--- config.mk ---
export PLATFORM = ihp-sg13g2
export DESIGN_NAME = hazard_unit
export DESIGN_NICKNAME = d
export VERILOG_FILES = /design/src/rtl/hazard_unit.sv
export SDC_FILE = /design/constraint.sdc
export NUM_CORES = 1
export LEC_CHECK = 0
export BUFFER_PORTS_ARGS = -buffer_cell sg13g2_buf_1
export CAP_MARGIN = 10
export CORE_AREA = 18 18 81 84
export CTS_BUF_LIST = sg13g2_buf_4 sg13g2_buf_8
export CTS_CLUSTER_DIAMETER = 40
export CTS_CLUSTER_SIZE = 5
export DETAILED_ROUTE_END_ITERATION = 16
export DIE_AREA = 0 0 99 102
export SLEW_MARGIN = 40
export SYNTH_ARGS = -nofsm -noshare
export SYNTH_HDL_FRONTEND = slang
export SYNTH_SLANG_ARGS = --single-unit
--- constraint.sdc ---
create_clock -name clk -period 1.75 [get_ports clk]
set_clock_uncertainty 0.2 [all_clocks]
set_input_delay 0.35 -clock clk [delete_from_list [all_inputs] [get_ports clk]]
set_output_delay 0.35 -clock clk [all_outputs]
set_load 0.005 [all_outputs]
--- src/rtl/hazard_unit.sv ---
// Hazard detection and forwarding control for a 5-stage pipeline with a multi-cycle HI/LO unit.
// Optional performance counters are enabled by defining HAZARD_PERF_CNT_EN.
module hazard_unit #(
  parameter int unsigned MD_LATENCY  = 4,
  parameter logic [1:0]  DM2REG_LOAD = 2'b01,
  parameter int unsigned PERF_W      = 32
) (
  input  logic             clk,
  input  logic             rst,
  input  logic [4:0]       rs_d,
  input  logic [4:0]       rt_d,
  input  logic             branch_d,
  input  logic             j_src_d,
  input  logic             mfhilo_d,
  input  logic             hilo_we_d,
  input  logic [4:0]       rse,
  input  logic [4:0]       rte,
  input  logic [4:0]       rf_wae,
  input  logic             we_rege,
  input  logic [1:0]       dm2rege,
  input  logic             hilo_wee,
  input  logic [4:0]       rf_wam,
  input  logic             we_regm,
  input  logic [1:0]       dm2regm,
  input  logic [4:0]       rf_waw,
  input  logic             we_regw,
  output logic             stall_f,
  output logic             stall_d,
  output logic             flush_e,
  output logic             forward_ad,
  output logic             forward_bd,
  output logic [1:0]       forward_ae,
  output logic [1:0]       forward_be,
  output logic             md_busy
`ifdef HAZARD_PERF_CNT_EN
  ,
  output logic [PERF_W-1:0] stall_cnt,
  output logic [PERF_W-1:0] flush_cnt
`endif
);

  localparam int unsigned MdW = (MD_LATENCY > 1) ? $clog2(MD_LATENCY) : 1;

  // Register 0 is hardwired, so it never creates a dependency.
  function automatic logic reg_hit(input logic [4:0] a, input logic [4:0] b);
    return (a != 5'd0) && (a == b);
  endfunction

  logic lw_stall, br_stall, md_stall, stall;
  logic load_e, load_m;
  logic br_dep_e, br_dep_m;

  always_comb begin
    forward_ae = 2'b00;
    if (we_regm && reg_hit(rse, rf_wam))      forward_ae = 2'b10;
    else if (we_regw && reg_hit(rse, rf_waw)) forward_ae = 2'b01;

    forward_be = 2'b00;
    if (we_regm && reg_hit(rte, rf_wam))      forward_be = 2'b10;
    else if (we_regw && reg_hit(rte, rf_waw)) forward_be = 2'b01;

    forward_ad = we_regm && reg_hit(rs_d, rf_wam);
    forward_bd = we_regm && reg_hit(rt_d, rf_wam);
  end

  always_comb begin
    load_e   = we_rege && (dm2rege == DM2REG_LOAD);
    load_m   = we_regm && (dm2regm == DM2REG_LOAD);
    lw_stall = load_e && (reg_hit(rf_wae, rs_d) || reg_hit(rf_wae, rt_d));
    // Register jumps read only rs; branches compare both operands.
    br_dep_e = reg_hit(rf_wae, rs_d) || (branch_d && reg_hit(rf_wae, rt_d));
    br_dep_m = reg_hit(rf_wam, rs_d) || (branch_d && reg_hit(rf_wam, rt_d));
    br_stall = (branch_d || j_src_d) && ((we_rege && br_dep_e) || (load_m && br_dep_m));
    md_stall = md_busy && (mfhilo_d || hilo_we_d);
    stall    = !rst && (lw_stall || br_stall || md_stall);
    stall_f  = stall;
    stall_d  = stall;
    flush_e  = rst || stall;
  end

  if (MD_LATENCY > 1) begin : g_md
    localparam logic [MdW-1:0] MdReload = MdW'(MD_LATENCY - 1);

    logic [MdW-1:0] md_cnt_q, md_cnt_d;
    logic           md_busy_q;

    // A new HI/LO writer restarts the window even if one is still running.
    always_comb begin
      md_cnt_d = md_cnt_q;
      if (hilo_wee)              md_cnt_d = MdReload;
      else if (md_cnt_q != '0)   md_cnt_d = md_cnt_q - 1'b1;
    end

    always_ff @(posedge clk) begin
      if (rst) begin
        md_cnt_q  <= '0;
        md_busy_q <= 1'b0;
      end else begin
        md_cnt_q  <= md_cnt_d;
        md_busy_q <= (md_cnt_d != '0);
      end
    end

    assign md_busy = md_busy_q;
  end else begin : g_no_md
    assign md_busy = 1'b0;
  end

`ifdef HAZARD_PERF_CNT_EN
  logic [PERF_W-1:0] stall_cnt_q, flush_cnt_q;

  always_ff @(posedge clk) begin
    if (rst) begin
      stall_cnt_q <= '0;
      flush_cnt_q <= '0;
    end else begin
      if (stall_d && (stall_cnt_q != '1)) stall_cnt_q <= stall_cnt_q + 1'b1;
      if (flush_e && (flush_cnt_q != '1)) flush_cnt_q <= flush_cnt_q + 1'b1;
    end
  end

  assign stall_cnt = stall_cnt_q;
  assign flush_cnt = flush_cnt_q;
`endif

endmodule

--- ihp-sg13g2_excerpts/config.mk ---
# Excerpt of ihp-sg13g2/config.mk
# A value set with ?= is a default, which the design's own settings replace.
export DONT_USE_CELLS += \
sg13g2_lgcp_1 \
sg13g2_sighold \
sg13g2_slgcp_1 \
sg13g2_dfrbp_2
export MIN_ROUTING_LAYER    ?= Metal2
export MAX_ROUTING_LAYER    ?= Metal5
--- ihp-sg13g2_excerpts/tech.lef ---
# Excerpt of ihp-sg13g2/lef/sg13g2_tech.lef
LAYER Metal1
  TYPE ROUTING ;
  DIRECTION HORIZONTAL ;
  PITCH 0.42 ;
  WIDTH 0.16 ;
END Metal1
LAYER Metal2
  TYPE ROUTING ;
  DIRECTION VERTICAL ;
  PITCH 0.48 ;
  WIDTH 0.20 ;
END Metal2
LAYER Metal3
  TYPE ROUTING ;
  DIRECTION HORIZONTAL ;
  PITCH 0.42 ;
  WIDTH 0.20 ;
END Metal3
LAYER Metal4
  TYPE ROUTING ;
  DIRECTION VERTICAL ;
  PITCH 0.48 ;
  WIDTH 0.20 ;
END Metal4
LAYER Metal5
  TYPE ROUTING ;
  DIRECTION HORIZONTAL ;
  PITCH 0.42 ;
  WIDTH 0.20 ;
END Metal5
# Excerpt of ihp-sg13g2/lef/sg13g2_stdcell.lef
SITE CoreSite
  CLASS CORE ;
  SIZE 0.48 BY 3.78 ;
END CoreSite
--- ihp-sg13g2_excerpts/setRC.tcl ---
# Excerpt of ihp-sg13g2/setRC.tcl
# kohm/um and pF/um, for estimates until the routed wires are extracted.
set_layer_rc -layer Metal2 -resistance 2.53519E-03 -capacitance 1.69121E-04
set_layer_rc -layer Metal3 -resistance 1.54329E-03 -capacitance 1.82832E-04
set_layer_rc -layer Metal4 -resistance 6.31424E-04 -capacitance 1.66454E-04
set_layer_rc -layer Metal5 -resistance 6.84051E-04 -capacitance 8.57431E-05
set_wire_rc -signal -resistance 2.07259E-03 -capacitance 1.73072E-04
set_wire_rc -clock -resistance 2.48603E-03 -capacitance 1.44812E-04
--- ihp-sg13g2_excerpts/cells.lib ---
/* An excerpt, not the whole library; the values are those that the flow read. It holds, for a
   selection of cell families, the type with the most instances after synthesis (run 1). It also
   covers part of the worst setup path after synthesis (run 1). Delay tables are given for some arcs
   of that path, cut to the rows and columns near its slews and loads. Of an arc's conditions, only
   those that set its delay on the path are kept. The other tables are samples, cut to their first
   index points. Other cells, attributes and tables are omitted. */
/* ihp-sg13g2/lib/sg13g2_stdcell_typ_1p20V_25C.lib */
library (sg13g2_stdcell_typ_1p20V_25C) {
  delay_model : table_lookup;
  capacitive_load_unit (1,pf);
  leakage_power_unit : "1pW";
  time_unit : "1ns";
  voltage_unit : "1V";
  nom_temperature : 25;
  nom_voltage : 1.2;
  operating_conditions (sg13g2_stdcell_typ_1p20V_25C) {
    process : 1;
    temperature : 25;
    voltage : 1.2;
  }
  power_lut_template (POWER_7x7ds1) {
    variable_1 : input_transition_time;
    variable_2 : total_output_net_capacitance;
  }
  lu_table_template (TIMING_DELAY_7x7ds1) {
    variable_1 : input_net_transition;
    variable_2 : total_output_net_capacitance;
  }
  cell (sg13g2_a21oi_1) {
    area : 9.072;
    pin (Y) {
      direction : "output";
      function : "!((A1*A2)+B1)";
      timing () {
        related_pin : "A2";
        timing_sense : negative_unate;
        timing_type : combinational;
        cell_fall (TIMING_DELAY_7x7ds1) {
          index_1 ("0.0966, 0.174");
          index_2 ("0.001, 0.0234");
          values ( \
            "0.0725252, 0.175583", \
            "0.0914559, 0.207923" \
          );
        }
      }
    }
    pin (A1) {
      direction : "input";
      capacitance : 0.00301392;
    }
    pin (A2) {
      direction : "input";
      capacitance : 0.00304949;
    }
    pin (B1) {
      direction : "input";
      capacitance : 0.00287829;
    }
  }
  cell (sg13g2_a21oi_2) {
    area : 14.5152;
    pin (Y) {
      direction : "output";
      function : "!((A1*A2)+B1)";
      timing () {
        related_pin : "A1";
        timing_sense : negative_unate;
        timing_type : combinational;
        cell_fall (TIMING_DELAY_7x7ds1) {
          index_1 ("0.0186, 0.0966, 0.174");
          index_2 ("0.001, 0.0468");
          values ( \
            "0.0360945, 0.133629", \
            "0.0637239, 0.17566", \
            "0.0806653, 0.212489" \
          );
        }
      }
    }
    pin (A1) {
      direction : "input";
      capacitance : 0.00581304;
    }
    pin (A2) {
      direction : "input";
      capacitance : 0.00608028;
    }
    pin (B1) {
      direction : "input";
      capacitance : 0.00564011;
    }
  }
  cell (sg13g2_a221oi_1) {
    area : 14.5152;
    pin (Y) {
      direction : "output";
      function : "!((A1*A2)+(B1*B2)+C1)";
      timing () {
        related_pin : "B2";
        timing_sense : negative_unate;
        timing_type : combinational;
        when : "(A1 * !A2 * B1 * !C1)";
        cell_rise (TIMING_DELAY_7x7ds1) {
          index_1 ("0.0186, 0.0966");
          index_2 ("0.001, 0.0234");
          values ( \
            "0.107336, 0.3069", \
            "0.136267, 0.33759" \
          );
        }
      }
    }
    pin (A1) {
      direction : "input";
      capacitance : 0.00296655;
    }
    pin (A2) {
      direction : "input";
      capacitance : 0.00300247;
    }
    pin (B1) {
      direction : "input";
      capacitance : 0.00292453;
    }
    pin (B2) {
      direction : "input";
      capacitance : 0.00302059;
    }
    pin (C1) {
      direction : "input";
      capacitance : 0.0028559;
    }
  }
  cell (sg13g2_buf_1) {
    area : 7.2576;
    pin (X) {
      direction : "output";
      function : "A";
      timing () {
        related_pin : "A";
        timing_sense : positive_unate;
        timing_type : combinational;
        cell_fall (TIMING_DELAY_7x7ds1) {
          index_1 ("0.0186, 0.0966");
          index_2 ("0.001, 0.0234, 0.039");
          values ( \
            "0.0526983, 0.107891, 0.142774", \
            "0.0854813, 0.142136, 0.177085" \
          );
        }
      }
    }
    pin (A) {
      direction : "input";
      capacitance : 0.00226339;
    }
  }
  cell (sg13g2_nand4_1) {
    area : 10.8864;
    cell_leakage_power : 91.5718;
    pin (Y) {
      direction : "output";
      function : "!(A*B*C*D)";
    }
    pin (A) {
      direction : "input";
      capacitance : 0.00287103;
    }
    pin (B) {
      direction : "input";
      capacitance : 0.00301034;
    }
    pin (C) {
      direction : "input";
      capacitance : 0.00302907;
    }
    pin (D) {
      direction : "input";
      capacitance : 0.00299934;
    }
  }
  cell (sg13g2_nor4_1) {
    area : 10.8864;
    cell_leakage_power : 99.7618;
    pin (Y) {
      direction : "output";
      function : "!(A+B+C+D)";
      internal_power () {
        related_pin : "D";
        rise_power (POWER_7x7ds1) {
          index_1 ("0.0186, 0.0966, 0.174");
          index_2 ("0.001, 0.0234, 0.039");
          values ( \
            "0.00387126, 0.00420094, 0.00418836", \
            "0.00368971, 0.00395253, 0.00398547", \
            "0.00379807, 0.00387875, 0.0039153" \
          );
        }
      }
    }
    pin (A) {
      direction : "input";
      capacitance : 0.00298675;
    }
    pin (B) {
      direction : "input";
      capacitance : 0.003003;
    }
    pin (C) {
      direction : "input";
      capacitance : 0.00297233;
    }
    pin (D) {
      direction : "input";
      capacitance : 0.00283259;
    }
  }
  cell (sg13g2_nor4_2) {
    area : 21.7728;
    pin (Y) {
      direction : "output";
      function : "!(A+B+C+D)";
      timing () {
        related_pin : "A";
        timing_sense : negative_unate;
        timing_type : combinational;
        cell_rise (TIMING_DELAY_7x7ds1) {
          index_1 ("0.0186, 0.0966, 0.174");
          index_2 ("0.001, 0.0468, 0.078");
          values ( \
            "0.111204, 0.386114, 0.570494", \
            "0.13666, 0.41212, 0.597162", \
            "0.153314, 0.431654, 0.616906" \
          );
        }
      }
    }
    pin (A) {
      direction : "input";
      capacitance : 0.00575888;
    }
    pin (B) {
      direction : "input";
      capacitance : 0.00571716;
    }
    pin (C) {
      direction : "input";
      capacitance : 0.00567206;
    }
    pin (D) {
      direction : "input";
      capacitance : 0.00553397;
    }
  }
  cell (sg13g2_or3_1) {
    area : 12.7008;
    pin (X) {
      direction : "output";
      function : "(A+B+C)";
      timing () {
        related_pin : "C";
        timing_sense : positive_unate;
        timing_type : combinational;
        cell_rise (TIMING_DELAY_7x7ds1) {
          index_1 ("0.0186, 0.0966");
          index_2 ("0.001, 0.0234, 0.039");
          values ( \
            "0.0563994, 0.122522, 0.165827", \
            "0.0926472, 0.159668, 0.203109" \
          );
        }
      }
    }
    pin (A) {
      direction : "input";
      capacitance : 0.00259423;
    }
    pin (B) {
      direction : "input";
      capacitance : 0.00252763;
    }
    pin (C) {
      direction : "input";
      capacitance : 0.00240308;
    }
  }
  cell (sg13g2_xnor2_1) {
    area : 14.5152;
    cell_leakage_power : 194.767;
    pin (Y) {
      direction : "output";
      function : "!(A^B)";
      internal_power () {
        related_pin : "B";
        rise_power (POWER_7x7ds1) {
          index_1 ("0.0186, 0.0966, 0.174");
          index_2 ("0.001, 0.0234, 0.039");
          values ( \
            "0.00795466, 0.0079216, 0.00774113", \
            "0.00761747, 0.00777512, 0.00773681", \
            "0.00762305, 0.00778906, 0.00773407" \
          );
        }
      }
    }
    pin (A) {
      direction : "input";
      capacitance : 0.00562179;
    }
    pin (B) {
      direction : "input";
      capacitance : 0.00508831;
    }
  }
}
---- The excerpt's cells in the synthesized netlist (run 1) ----
instances and area
  library cell      count  area (µm²)
  xnor2_1           24     348.4
  nor4_1            8      87.1
  nand4_1           6      65.3
  a21oi_1           5      45.4
  nor4_2            2      43.5
  a21oi_2           2      29.0
  or3_1             2      25.4
  a221oi_1          1      14.5
  buf_1             1      7.3
  other types (15)  44     571.5
  total             95     1237.4

---- Worst setup path after synthesis (run 1), arc by arc ----
OpenSTA, ideal clock, no wires.
start of the path
  kind .................................... input -> output
  input arrival ........................... 0.3500 ns
arcs
  library cell  timing arc  edges       slew at the input (ns)  load capacitance (pF)  arc delay (ns)  arrival at the output (ns)
  nor4_2        A->Y        fall->rise  0.0000                  0.0025                 0.1141          0.4641
  or3_1         C->X        rise->rise  0.0836                  0.0058                 0.1008          0.5649
  a21oi_2       A1->Y       rise->fall  0.0362                  0.0054                 0.0521          0.6170
  a221oi_1      B2->Y       fall->rise  0.0390                  0.0062                 0.1613          0.7783
  a21oi_1       A2->Y       rise->fall  0.1469                  0.0072                 0.1159          0.8942
  buf_1         A->X        fall->fall  0.0752                  0.0050                 0.0865          0.9808
at the end point
  arrival ................................. 0.9808 ns
  data required time ...................... 1.2000 ns
  slack ................................... 0.2192 ns

==> results.md, run 1 <==
- Hold Violations, Final: 0
- N_diodes: 0
- Final Cell Area: 0.00182 mm^2
- Multiplexer area fraction after synthesis: 0%
- Crit path DAT: 1.14 ns
- LEAKAGE: 140 nW
- Pwr dens: 172 mW/mm^2
- Post-route DRC violation count: 0
- Top-count cell post-synth: xnor2_1
- Full die area: 0.0101 mm^2
- Mapped Area: 0.00124 mm^2
- Routability Congestion: 0.604
- Hold-fix buffers, CTS: 0
- Synth cell count leaders: 24 x xnor2_1, 14 x xor2_1, 8 x nor4_1
- TritonCTS clock tree: built
- Syn_area_per_cell: 13.0 um^2
- Initial DRC Count: 36
- Simple-gate share of the synthesized area: 30.6%
- Clk pin slew, worst setup/hold paths: 0.03 ns
- Number of max-fanout violations in the final report: 0
- Post-DP HPWL: 3570 um
- Worst Setup End Kind: output pin
- Cell repeated most along the worst path: buf_1
- Total chip power: 312 uW
- Switching pwr: 89.1 uW
- Netlist cell types: 24
- Top FF cell, synth: dfrbpq_1
- Final net count: 214
- Slew @ Worst Pin: 0.159 ns
- Vias/cell: 5.13
- Rel. slew slack: 93.7%
- Total core area: 0.00401 mm^2
- Synth top area cells: xnor2_1 28%, xor2_1 16%, dfrbpq_1 12%
- Die W: 99 um
- Final Cycle Share: 96.8%
- Clock share of power: 27.7%
- Layout cell share with drive strength beyond 1: 11.0%
- Initial cell density of the core: 30.9%
- Crit Path Category: in2out
- WP data required: 1.20 ns
- # rows: 17
- Post-synthesis xor/xnor area fraction: 44.6%
- Total Routed Length: 3930 um
- Final critical-path required period: 1.69 ns
- Critical path's slowest cell: nand4_1
- I/O Buffers: 58
- Combinational family with the most area after synthesis: XOR/XNOR gates
- Post-Syn Instances: 95
- Initial antenna violation count: 0
- First-pass GRT wire length: 5850 um
- Worst stage delay on the critical path: 0.15 ns
- Worst IR Drop VDD: 2010 uV
- Drt wl/cell: 24.0 um
- Hold/Removal Path Class: reg2reg
- Cts bufs inserted: 3
- Number of tapcells: 0
- Fin. max-slew vios: 0
- Root buffer cell: buf_4
- Switching Share: 28.6%
- Setup TNS: 0 ns
- CTS Sinks: 3
- Fmax: 590 MHz
- Largest net degree at the start of global routing: 7
- Ports: 59
- Outcome: finished clean
- Core Util, Final: 45.3%
- Vias in the first global route: 915
- Comb pwr share: 40.7%
- Worst-skew pair later-pin latency: 0.15 ns
- Yosys top cell by area: xnor2_1
- Max Cap Viol: 0
- GR Overflow Total: 0
- Int Pwr: 223 uW
- #FFs+latches synth: 3
- Post-DP Area: 0.00170 mm^2
- Sequential Power Share: 31.7%
- GRT Total Usage: 5.13%
- Max clock buf depth: 2
- Critical path cell sequence: buf_1, xnor2_1, nand4_1, a21oi_2, a221oi_1, a21oi_1, buf_1
- Post-synthesis compound-gate area fraction: 9.53%
- Area Growth Syn to Fin: 46.8%
- Die H: 102 um
- Syn. warnings: 1
- CP Max Fanout: 3
- First-pass DRT Iterations: 4
- Htree depth: 1
- Via count: 842
- Seq/Total Area, Yosys: 11.9%
- Final setup fails: 0
- Share of Yosys cell area claimed by the top area cell type: 28.2%
- Fillcell total: 273
- Critical Path Start Type: input port
- Routed Antenna Nets: 0
-- worst max-delay path: cells and delay by family --
family	cells	cell delay [ns]
buffers and inverters	2	0.20
AND/OR/NAND/NOR	1	0.15
XOR/XNOR	1	0.12
AO/OA/AOI/OAI	3	0.33
-- metrics by stage --
step / hold slack, ns / instances / worst slack [ns]
after floorplan: 0.0479 / 97 / 0.219
after global placement: 0.0577 / 159 / 0.0316
after detailed placement: 0.0663 / 159 / 0.0331
after CTS: 0.0739 / 163 / 0.0309
after global routing: 0.0944 / 164 / -0.00288
final: 0.0711 / 164 / 0.0563
-- layout make-up --
class                   instances  area [um^2]  share of cell area [%]
clock buffers                   3         43.5                    2.40
flip-flops and latches          3          147                    8.09
inverters                       5         27.2                    1.50
clock inverters                 1         5.44                   0.300
tie cells                       3         21.8                    1.20
repair buffers                 64          475                    26.2
multi-input cells              85         1100                    60.3
-- power by group through the flow --
stage	Clock (mW)	Sequential (mW)	Combinational, mW
global route	0.0937	0.0991	0.140
finish	0.0864	0.0988	0.127
detailed placement	0	0.0996	0.121
floorplan	0	0.0994	0.0588
global placement	0	0.0995	0.116
CTS	0.0863	0.0989	0.121
-- cells in the final DEF, fill, tap and decap left out, types with 2 or more instances in the layout --
| cell | synthesis | final |
|---|---|---|
| buf_1 | 1 | 58 |
| xnor2_1 | 24 | 24 |
| xor2_1 | 14 | 14 |
| nand4_1 | 6 | 6 |
| nor4_2 | 2 | 6 |
| inv_1 | 5 | 6 |
| buf_2 | 0 | 6 |
| a21oi_1 | 5 | 5 |
| nor4_1 | 8 | 4 |
| nand2_1 | 4 | 4 |
| nor2_1 | 4 | 4 |
| buf_4 | 0 | 3 |
| dfrbpq_1 | 3 | 3 |
| tiehi | 1 | 3 |
| nor2b_1 | 3 | 2 |
| or3_1 | 2 | 2 |
| a21oi_2 | 2 | 2 |
| and2_1 | 2 | 2 |
| o21ai_1 | 2 | 2 |
-- cell families (layout without fill, tap and decap cells) --
family                    Yosys count  after routing
other                               1              3
xor gates and xnor gates           38             38
and+or+nand+nor                    36             36
buffers and inverters               6             73
AOI/OAI and AO/OA                  11             11
DFF                                 3              3
-- state kept, by name, indices dropped and copies added (netlist names) --
register / count
g_md.md_cnt_q: 2
md_busy: 1
-- final timing paths --
check                           to  slack (ns)  cells after the start              from
setup / recovery           stall_f        0.06                      7         rf_wam[3]
hold / removal    g_md.md_cnt_q[0]        0.07                      1  g_md.md_cnt_q[0]
setup reg to reg  g_md.md_cnt_q[1]        1.05                      2  g_md.md_cnt_q[1]
hold reg to reg   g_md.md_cnt_q[0]        0.07                      1  g_md.md_cnt_q[0]
-- metal layers --
| layer | up-vias | wire, um | GRT usage, % |
|---|---|---|---|
| Metal5 | - | 0 | 0 |
| Metal4 | 0 | 39 | 0 |
| Metal3 | 10 | 1840 | 8.36 |
| Metal2 | 362 | 2060 | 12.6 |
| Metal1 | 470 | - | - |
-- repair_timing --
action / in CTS / in global routing
resized for setup: 0 / 11
setup buffers: 0 / 1
setup endpoints to repair: 0 / 5
(Power assumes the default switching activity.)
==> inputs of run 2 (changes only) <==
Settings changed: SETUP_SLACK_MARGIN set to 0.1.
==> results.md, run 2 (synthesized netlist as in run 1, its figures left out) <==
- Outcome: finished clean
- Cell repeated most along the worst path: buf_1
- Crit Path Category: in2out
- I/O Buffers: 58 (unchanged)
- RR Endpoint: g_md.md_cnt_q[1]
- Post-route DRC violation count: 0 (unchanged)
- DP Cell Count: 159 (unchanged)
- Vias/cell: 5.26 (+2.4%)
- Hold Violations, Final: 0 (unchanged)
- Worst Setup End Kind: output pin
- Die W: 99 um (unchanged)
- Largest register FFs: 2 (unchanged)
- # rows: 17 (unchanged)
- CP Max Fanout: 3 (unchanged)
- GRT Metal4 Usage: 0% (unchanged)
- Die H: 102 um (unchanged)
- Switching Share: 27.1% (-1.5 points)
- Clock share of power: 25.1% (-2.6 points)
- Vias in the first global route: 917 (+0.22%)
- Metal2 usage: 13.3% (+0.75 points)
- Initial cell density of the core: 30.9% (unchanged)
- Final critical-path required period: 1.68 ns (-0.0161 ns)
- RSZ-0062 raised after global routing: true
- Final cell count without fillers: 166 (+1.2%)
- Worst-skew pair later-pin latency: 0.15 ns (about the same)
- Setup TNS: 0 ns (unchanged)
- Total Routed Length: 4230 um (+7.5%)
- GRT Total Usage: 5.29% (+0.16 points)
- Fmax: 596 MHz (+0.96%)
- Layout cell share with drive strength beyond 1: 20.5% (+9.5 points)
- Worst stage delay on the critical path: 0.16 ns (about the same)
- Pwr dens: 163 mW/mm^2 (-5.2%)
- Number of max-fanout violations in the final report: 0 (unchanged)
- Place WS: 0.0331 ns (unchanged)
- LEAKAGE: 133 nW (-5.5%)
- Final net count: 216 (+0.93%)
- Commonest non-fill, non-tap cell in the layout: buf_1
- Int Pwr: 251 uW (+13%)
- Crit Reg-Reg Startpoint: g_md.md_cnt_q[1]
- GR Util Metal3: 8.32% (-0.037 points)
- Sequential Power Share: 28.7% (-3.0 points)
- Initial DRC Count: 69 (+92%)
- Cts bufs inserted: 3 (unchanged)
- Rel. slew slack: 92.6% (-1.1 points)
- WP data required: 1.20 ns (about the same)
- Slew @ Worst Pin: 0.185 ns (+0.0268 ns)
- Final Cycle Share: 95.9% (-0.92 points)
- Root buffer cell: buf_4
- CTS Sinks: 3 (unchanged)
- Final WS setup: 0.0724 ns (+0.0161 ns)
- TritonCTS clock tree: built
- Ports: 59 (unchanged)
- Final setup fails: 0 (unchanged)
- Cells on worst reg2reg path: 2 (unchanged)
- Htree depth: 1 (unchanged)
- Drt wl/cell: 25.5 um (+6.2%)
- Hold Path Cell Cnt: 1 (unchanged)
- Crit path DAT: 1.13 ns (about the same)
- Register name with the most flops: g_md.md_cnt_q
- R2r setup slk: 1.05 ns (about the same)
- Hold/Removal Path Class: reg2reg
- Critical path's slowest cell: nor4_2
- First-pass GRT wire length: 6020 um (+2.8%)
- Full die area: 0.0101 mm^2 (unchanged)
- Worst IR Drop VDD: 1920 uV (-4.8%)
- N_diodes: 0 (unchanged)
- Total core area: 0.00401 mm^2 (unchanged)
- First-pass DRT Iterations: 4 (unchanged)
- Switching pwr: 93.2 uW (+4.5%)
- Core Util, Final: 52.7% (+7.4 points)
- Area Growth Syn to Fin: 70.7%
- Routability Congestion: 0.604 (unchanged)
- Number of tapcells: 0 (unchanged)
- Clk pin slew, worst setup/hold paths: 0.03 ns (about the same)
- GR Overflow Total: 0 (unchanged)
- Max Cap Viol: 0 (unchanged)
- Initial antenna violation count: 0 (unchanged)
- Comb pwr share: 46.2% (+5.5 points)
- Hold Crit Endpoint: g_md.md_cnt_q[0]
- Hold WS: 0.0711 ns (-0.000000600 ns)
- Post-DP HPWL: 3570 um (unchanged)
- GRT Max-Usage Layer: Metal2
- Most frequent cells in the layout: 47 x buf_1, 24 x xnor2_1, 14 x xor2_1, 11 x buf_8, 8 x nor4_2
- Via count: 873 (+3.7%)
- Crit path buf inv count: 2 (unchanged)
- Fin. max-slew vios: 0 (unchanged)
- Max clock buf depth: 2 (unchanged)
- Crit path max-delay family: simple AND/OR/NAND/NOR gates
- Largest net degree at the start of global routing: 7 (unchanged)
- Routed Antenna Nets: 0 (unchanged)
- Critical Path Start Type: input port
- Critical path cell sequence: buf_1, xor2_1, nor4_2, a22oi_1, or2_1, a21oi_1, buf_1
- Min-delay src: g_md.md_cnt_q[0]
-- run 2: changes by cell type in the layout (fill, tap and decap cells not counted), sizes merged --
cell  change
buf       +2
-- run 2: cell type report --
| cell class | instances | area [um^2] |
|---|---|---|
| fill | 241 | 1900 |
| multi-input combinational | 85 | 1120 |
| timing repair buffer | 66 | 746 |
| sequential | 3 | 147 |
| clock buffer | 3 | 43.5 |
| inverter | 5 | 27.2 |
| tie | 3 | 21.8 |
| clock inverter | 1 | 5.44 |
-- run 2: power groups by stage --
stage	Clock [mW]	Sequential [mW]	Combinational, mW
after floorplan	0	0.0994	0.0588
after global placement	0	0.0995	0.116
after detailed placement	0	0.0996	0.121
after CTS	0.0863	0.0989	0.135
after global routing	0.0937	0.0991	0.172
final	0.0863	0.0988	0.159
-- run 2: worst register-to-register path: cells and delay by family (launching register included) --
family / cells / stage delay, ns
compound gates: 2 / 0.21
flops: 1 / 0.17
-- run 2: worst max-delay path by stage --
stage | from | to | slack, ns | cells past startpoint
after floorplan | rt_d[3] | stall_f | 0.22 | 6
after global placement | rs_d[3] | stall_d | 0.03 | 7
after detailed placement | rt_d[3] | stall_d | 0.03 | 7
after CTS | rf_wae[1] | stall_d | 0.08 | 7
after global routing | rte[3] | forward_be[0] | 0.03 | 6
final | rf_wae[4] | stall_f | 0.07 | 7
-- run 2: per-stage QoR --
stage          area (um^2)  total power [mW]
4_1_cts               1900             0.320
2_1_floorplan         1250             0.158
3_3_place_gp          1700             0.215
6_report              2110             0.344
3_5_place_dp          1700             0.220
5_1_grt               2110             0.364
-- run 2: repair_timing --
item                       in CTS  in global routing
gates resized for setup        19                 27
setup endpoints to repair       5                  7
setup buffers                   3                  0
hold buffers                    0                  0
pin swaps                      12                 16
cloned                          0                  0
-- run 2: layer usage --
metal / vias to the layer above / wire [um]
Metal3: 20 / 1820
Metal2: 375 / 2340
Metal5: - / 3
Metal4: 2 / 69
Metal1: 476 / -
==> inputs of run 3 (changes only) <==
--- a/config.mk
+++ b/config.mk
@@ -15,3 +15,3 @@
 export DIE_AREA = 0 0 99 102
-export SETUP_SLACK_MARGIN = 0.1
+export SETUP_SLACK_MARGIN = 0.4
 export SLEW_MARGIN = 40
==> constraint.sdc (replaced) <==
create_clock -name clk -period 1.75 [get_ports clk]
set_clock_uncertainty 0.2 [all_clocks]
set_input_delay 0.4375 -clock clk [delete_from_list [all_inputs] [get_ports clk]]
set_output_delay 0.4375 -clock clk [all_outputs]
set_load 0.005 [all_outputs]
==> results.md, run 3 (synthesized netlist as in run 1, its figures left out) <==
- Outcome: complete, but fails checks
- Failing checks: setup timing
- Register name with the most flops: g_md.md_cnt_q
- Final WS setup: -0.107 ns (-0.180 ns)
- Max clock buf depth: 2 (unchanged)
- Switching Share: 25.7% (-1.4 points)
- WP data required: 1.11 ns (-0.09 ns)
- Clock share of power: 23.2% (-1.9 points)
- Hold/Removal Path Class: reg2reg
- Root buffer cell: buf_4
- Total core area: 0.00401 mm^2 (unchanged)
- Largest net degree at the start of global routing: 6 (-1)
- Final Cell Area: 0.00246 mm^2 (+17%)
- Initial antenna violation count: 0 (unchanged)
- Post-DP HPWL: 3760 um (+5.4%)
- Total Routed Length: 4450 um (+5.2%)
- Comb pwr share: 50.3% (+4.1 points)
- Worst Setup End Kind: output pin
- GRT Total Usage: 6.04% (+0.75 points)
- Final Cycle Share: 106% (+10 points)
- N_diodes: 0 (unchanged)
- Most frequent cells in the layout: 54 x buf_1, 24 x xnor2_1, 14 x xor2_1, 10 x buf_2
- Via count: 920 (+5.4%)
- Slew @ Worst Pin: 0.199 ns (+0.0140 ns)
- Total chip power: 373 uW (+8.5%)
- Core Util, Final: 61.4% (+8.7 points)
- Rel. slew slack: 92.1% (-0.56 points)
- Number of max-fanout violations in the final report: 0 (unchanged)
- Post-route DRC violation count: 0 (unchanged)
- Critical Path Start Type: input port
- CP Max Fanout: 3 (unchanged)
- Pwr dens: 152 mW/mm^2 (-6.9%)
- Final setup fails: 5 (+5)
- Routed Antenna Nets: 0 (unchanged)
- Int Pwr: 277 uW (+11%)
- Crit Path Category: in2out
- R2r setup slk: 1.06 ns (about the same)
- Critical path cell sequence: buf_16, nor4_2, or3_1, a21oi_2, a221oi_1, nand3_1, buf_1
- Hold-fix buffers, CTS: 0 (unchanged)
- Fillcell total: 228 (-5.4%)
- LEAKAGE: 119 nW (-10%)
- Fmax: 538 MHz (-9.7%)
- RSZ-0062 raised after global routing: true
- Final critical-path required period: 1.86 ns (+0.180 ns)
- Initial DRC Count: 32 (-54%)
- TritonCTS clock tree: built
- # rows: 17 (unchanged)
- Critical path's slowest cell: a221oi_1
- Vias/cell: 5.08 (-3.3%)
- Worst-skew pair later-pin latency: 0.15 ns (about the same)
- Hold Violations, Final: 0 (unchanged)
- Sequential Power Share: 26.5% (-2.2 points)
- Crit path buf inv count: 2 (unchanged)
- Clk pin slew, worst setup/hold paths: 0.03 ns (about the same)
- GR Overflow Total: 0 (unchanged)
- Layout cell share with drive strength beyond 1: 24.3% (+3.8 points)
- Crit path max-delay family: simple AND/OR/NAND/NOR gates
- Routability Congestion: 0.538 (-11%)
- Worst IR Drop VDD: 1760 uV (-8.3%)
- Number of tapcells: 0 (unchanged)
- Area Growth Syn to Fin: 99.0%
- Htree depth: 1 (unchanged)
- Switching pwr: 96.0 uW (+3.0%)
- Die H: 102 um (unchanged)
- First-pass DRT Iterations: 4 (unchanged)
- I/O Buffers: 58 (unchanged)
- First-pass GRT wire length: 6680 um (+11%)
- Max Cap Viol: 0 (unchanged)
- Initial cell density of the core: 30.9% (unchanged)
- Fin. max-slew vios: 0 (unchanged)
- Drt wl/cell: 24.6 um (-3.5%)
- CTS Sinks: 3 (unchanged)
- Largest register FFs: 2 (unchanged)
- Die W: 99 um (unchanged)
- Worst stage delay on the critical path: 0.20 ns (+0.04 ns)
- Vias in the first global route: 977 (+6.5%)
- Post-DP Area: 0.00185 mm^2 (+8.5%)
- Cts bufs inserted: 3 (unchanged)
- Final net count: 231 (+6.9%)
- Commonest non-fill, non-tap cell in the layout: buf_1
- Full die area: 0.0101 mm^2 (unchanged)
- Crit path DAT: 1.22 ns (+0.09 ns)
- Ports: 59 (unchanged)
-- run 3: changes by cell type in the layout (fill, tap and decap cells not counted), moves of 3 or more --
cell | previous run | this run
buf_8 | 11 | 8
buf_2 | 6 | 10
buf_1 | 47 | 54
buf_16 | 2 | 9
-- run 3: final timing paths --
kind,end,startpoint,cells past startpoint
min reg2reg,g_md.md_cnt_q[0],g_md.md_cnt_q[0],1
max reg2reg,g_md.md_cnt_q[1],g_md.md_cnt_q[1],2
max,flush_e,rt_d[4],7
min,g_md.md_cnt_q[0],g_md.md_cnt_q[0],1
-- run 3: cell type report --
cell class	count	area (um^2)	share of cell area, %
multi-input cells	85	1140	46.2
repair buffers	81	1080	43.8
flip-flops and latches	3	147	5.97
clock buffers	3	43.5	1.77
inverters	5	27.2	1.11
tie cells	3	21.8	0.884
clock inverters	1	5.44	0.221
-- run 3: stage by stage --
step	setup TNS [ns]	hold WS (ns)	cells	setup WS, ns
5_1_grt	-0.587	0.0858	181	-0.143
4_1_cts	-0.345	0.0790	180	-0.0887
3_3_place_gp	-0.678	0.0615	172	-0.147
6_report	-0.325	0.0755	181	-0.107
3_5_place_dp	-0.900	0.0718	172	-0.152
2_1_floorplan	0	0.0479	97	0.0446
-- run 3: routing by layer --
layer   up-vias  routed length, um  global-route usage (%)
Metal3       15               1820                    8.55
Metal1      506                  -                       -
Metal5        -                  0                       0
Metal4        0                 90                       0
Metal2      399               2540                    16.4
-- run 3: worst reg2reg max path, delay by kind of cell (launching register included) --
family	cells	stage delay, ns
DFF	1	0.17
AOI/OAI and AO/OA	2	0.20
-- run 3: timing repair --
action                                  in CTS  in global routing
setup buffers                                4                  1
gates resized for setup                     46                 14
hold endpoints to repair                     0                  0
pin swaps                                   15                  9
endpoints found under the setup margin       9                  9
-- run 3: power by group through the flow --
stage          combinational, mW  clock, mW  sequential (mW)
2_1_floorplan             0.0615          0           0.0994
6_report                   0.188     0.0865           0.0990
3_5_place_dp               0.128          0           0.0997
4_1_cts                    0.175     0.0872           0.0991
3_3_place_gp               0.124          0           0.0995
5_1_grt                    0.202     0.0922           0.0993
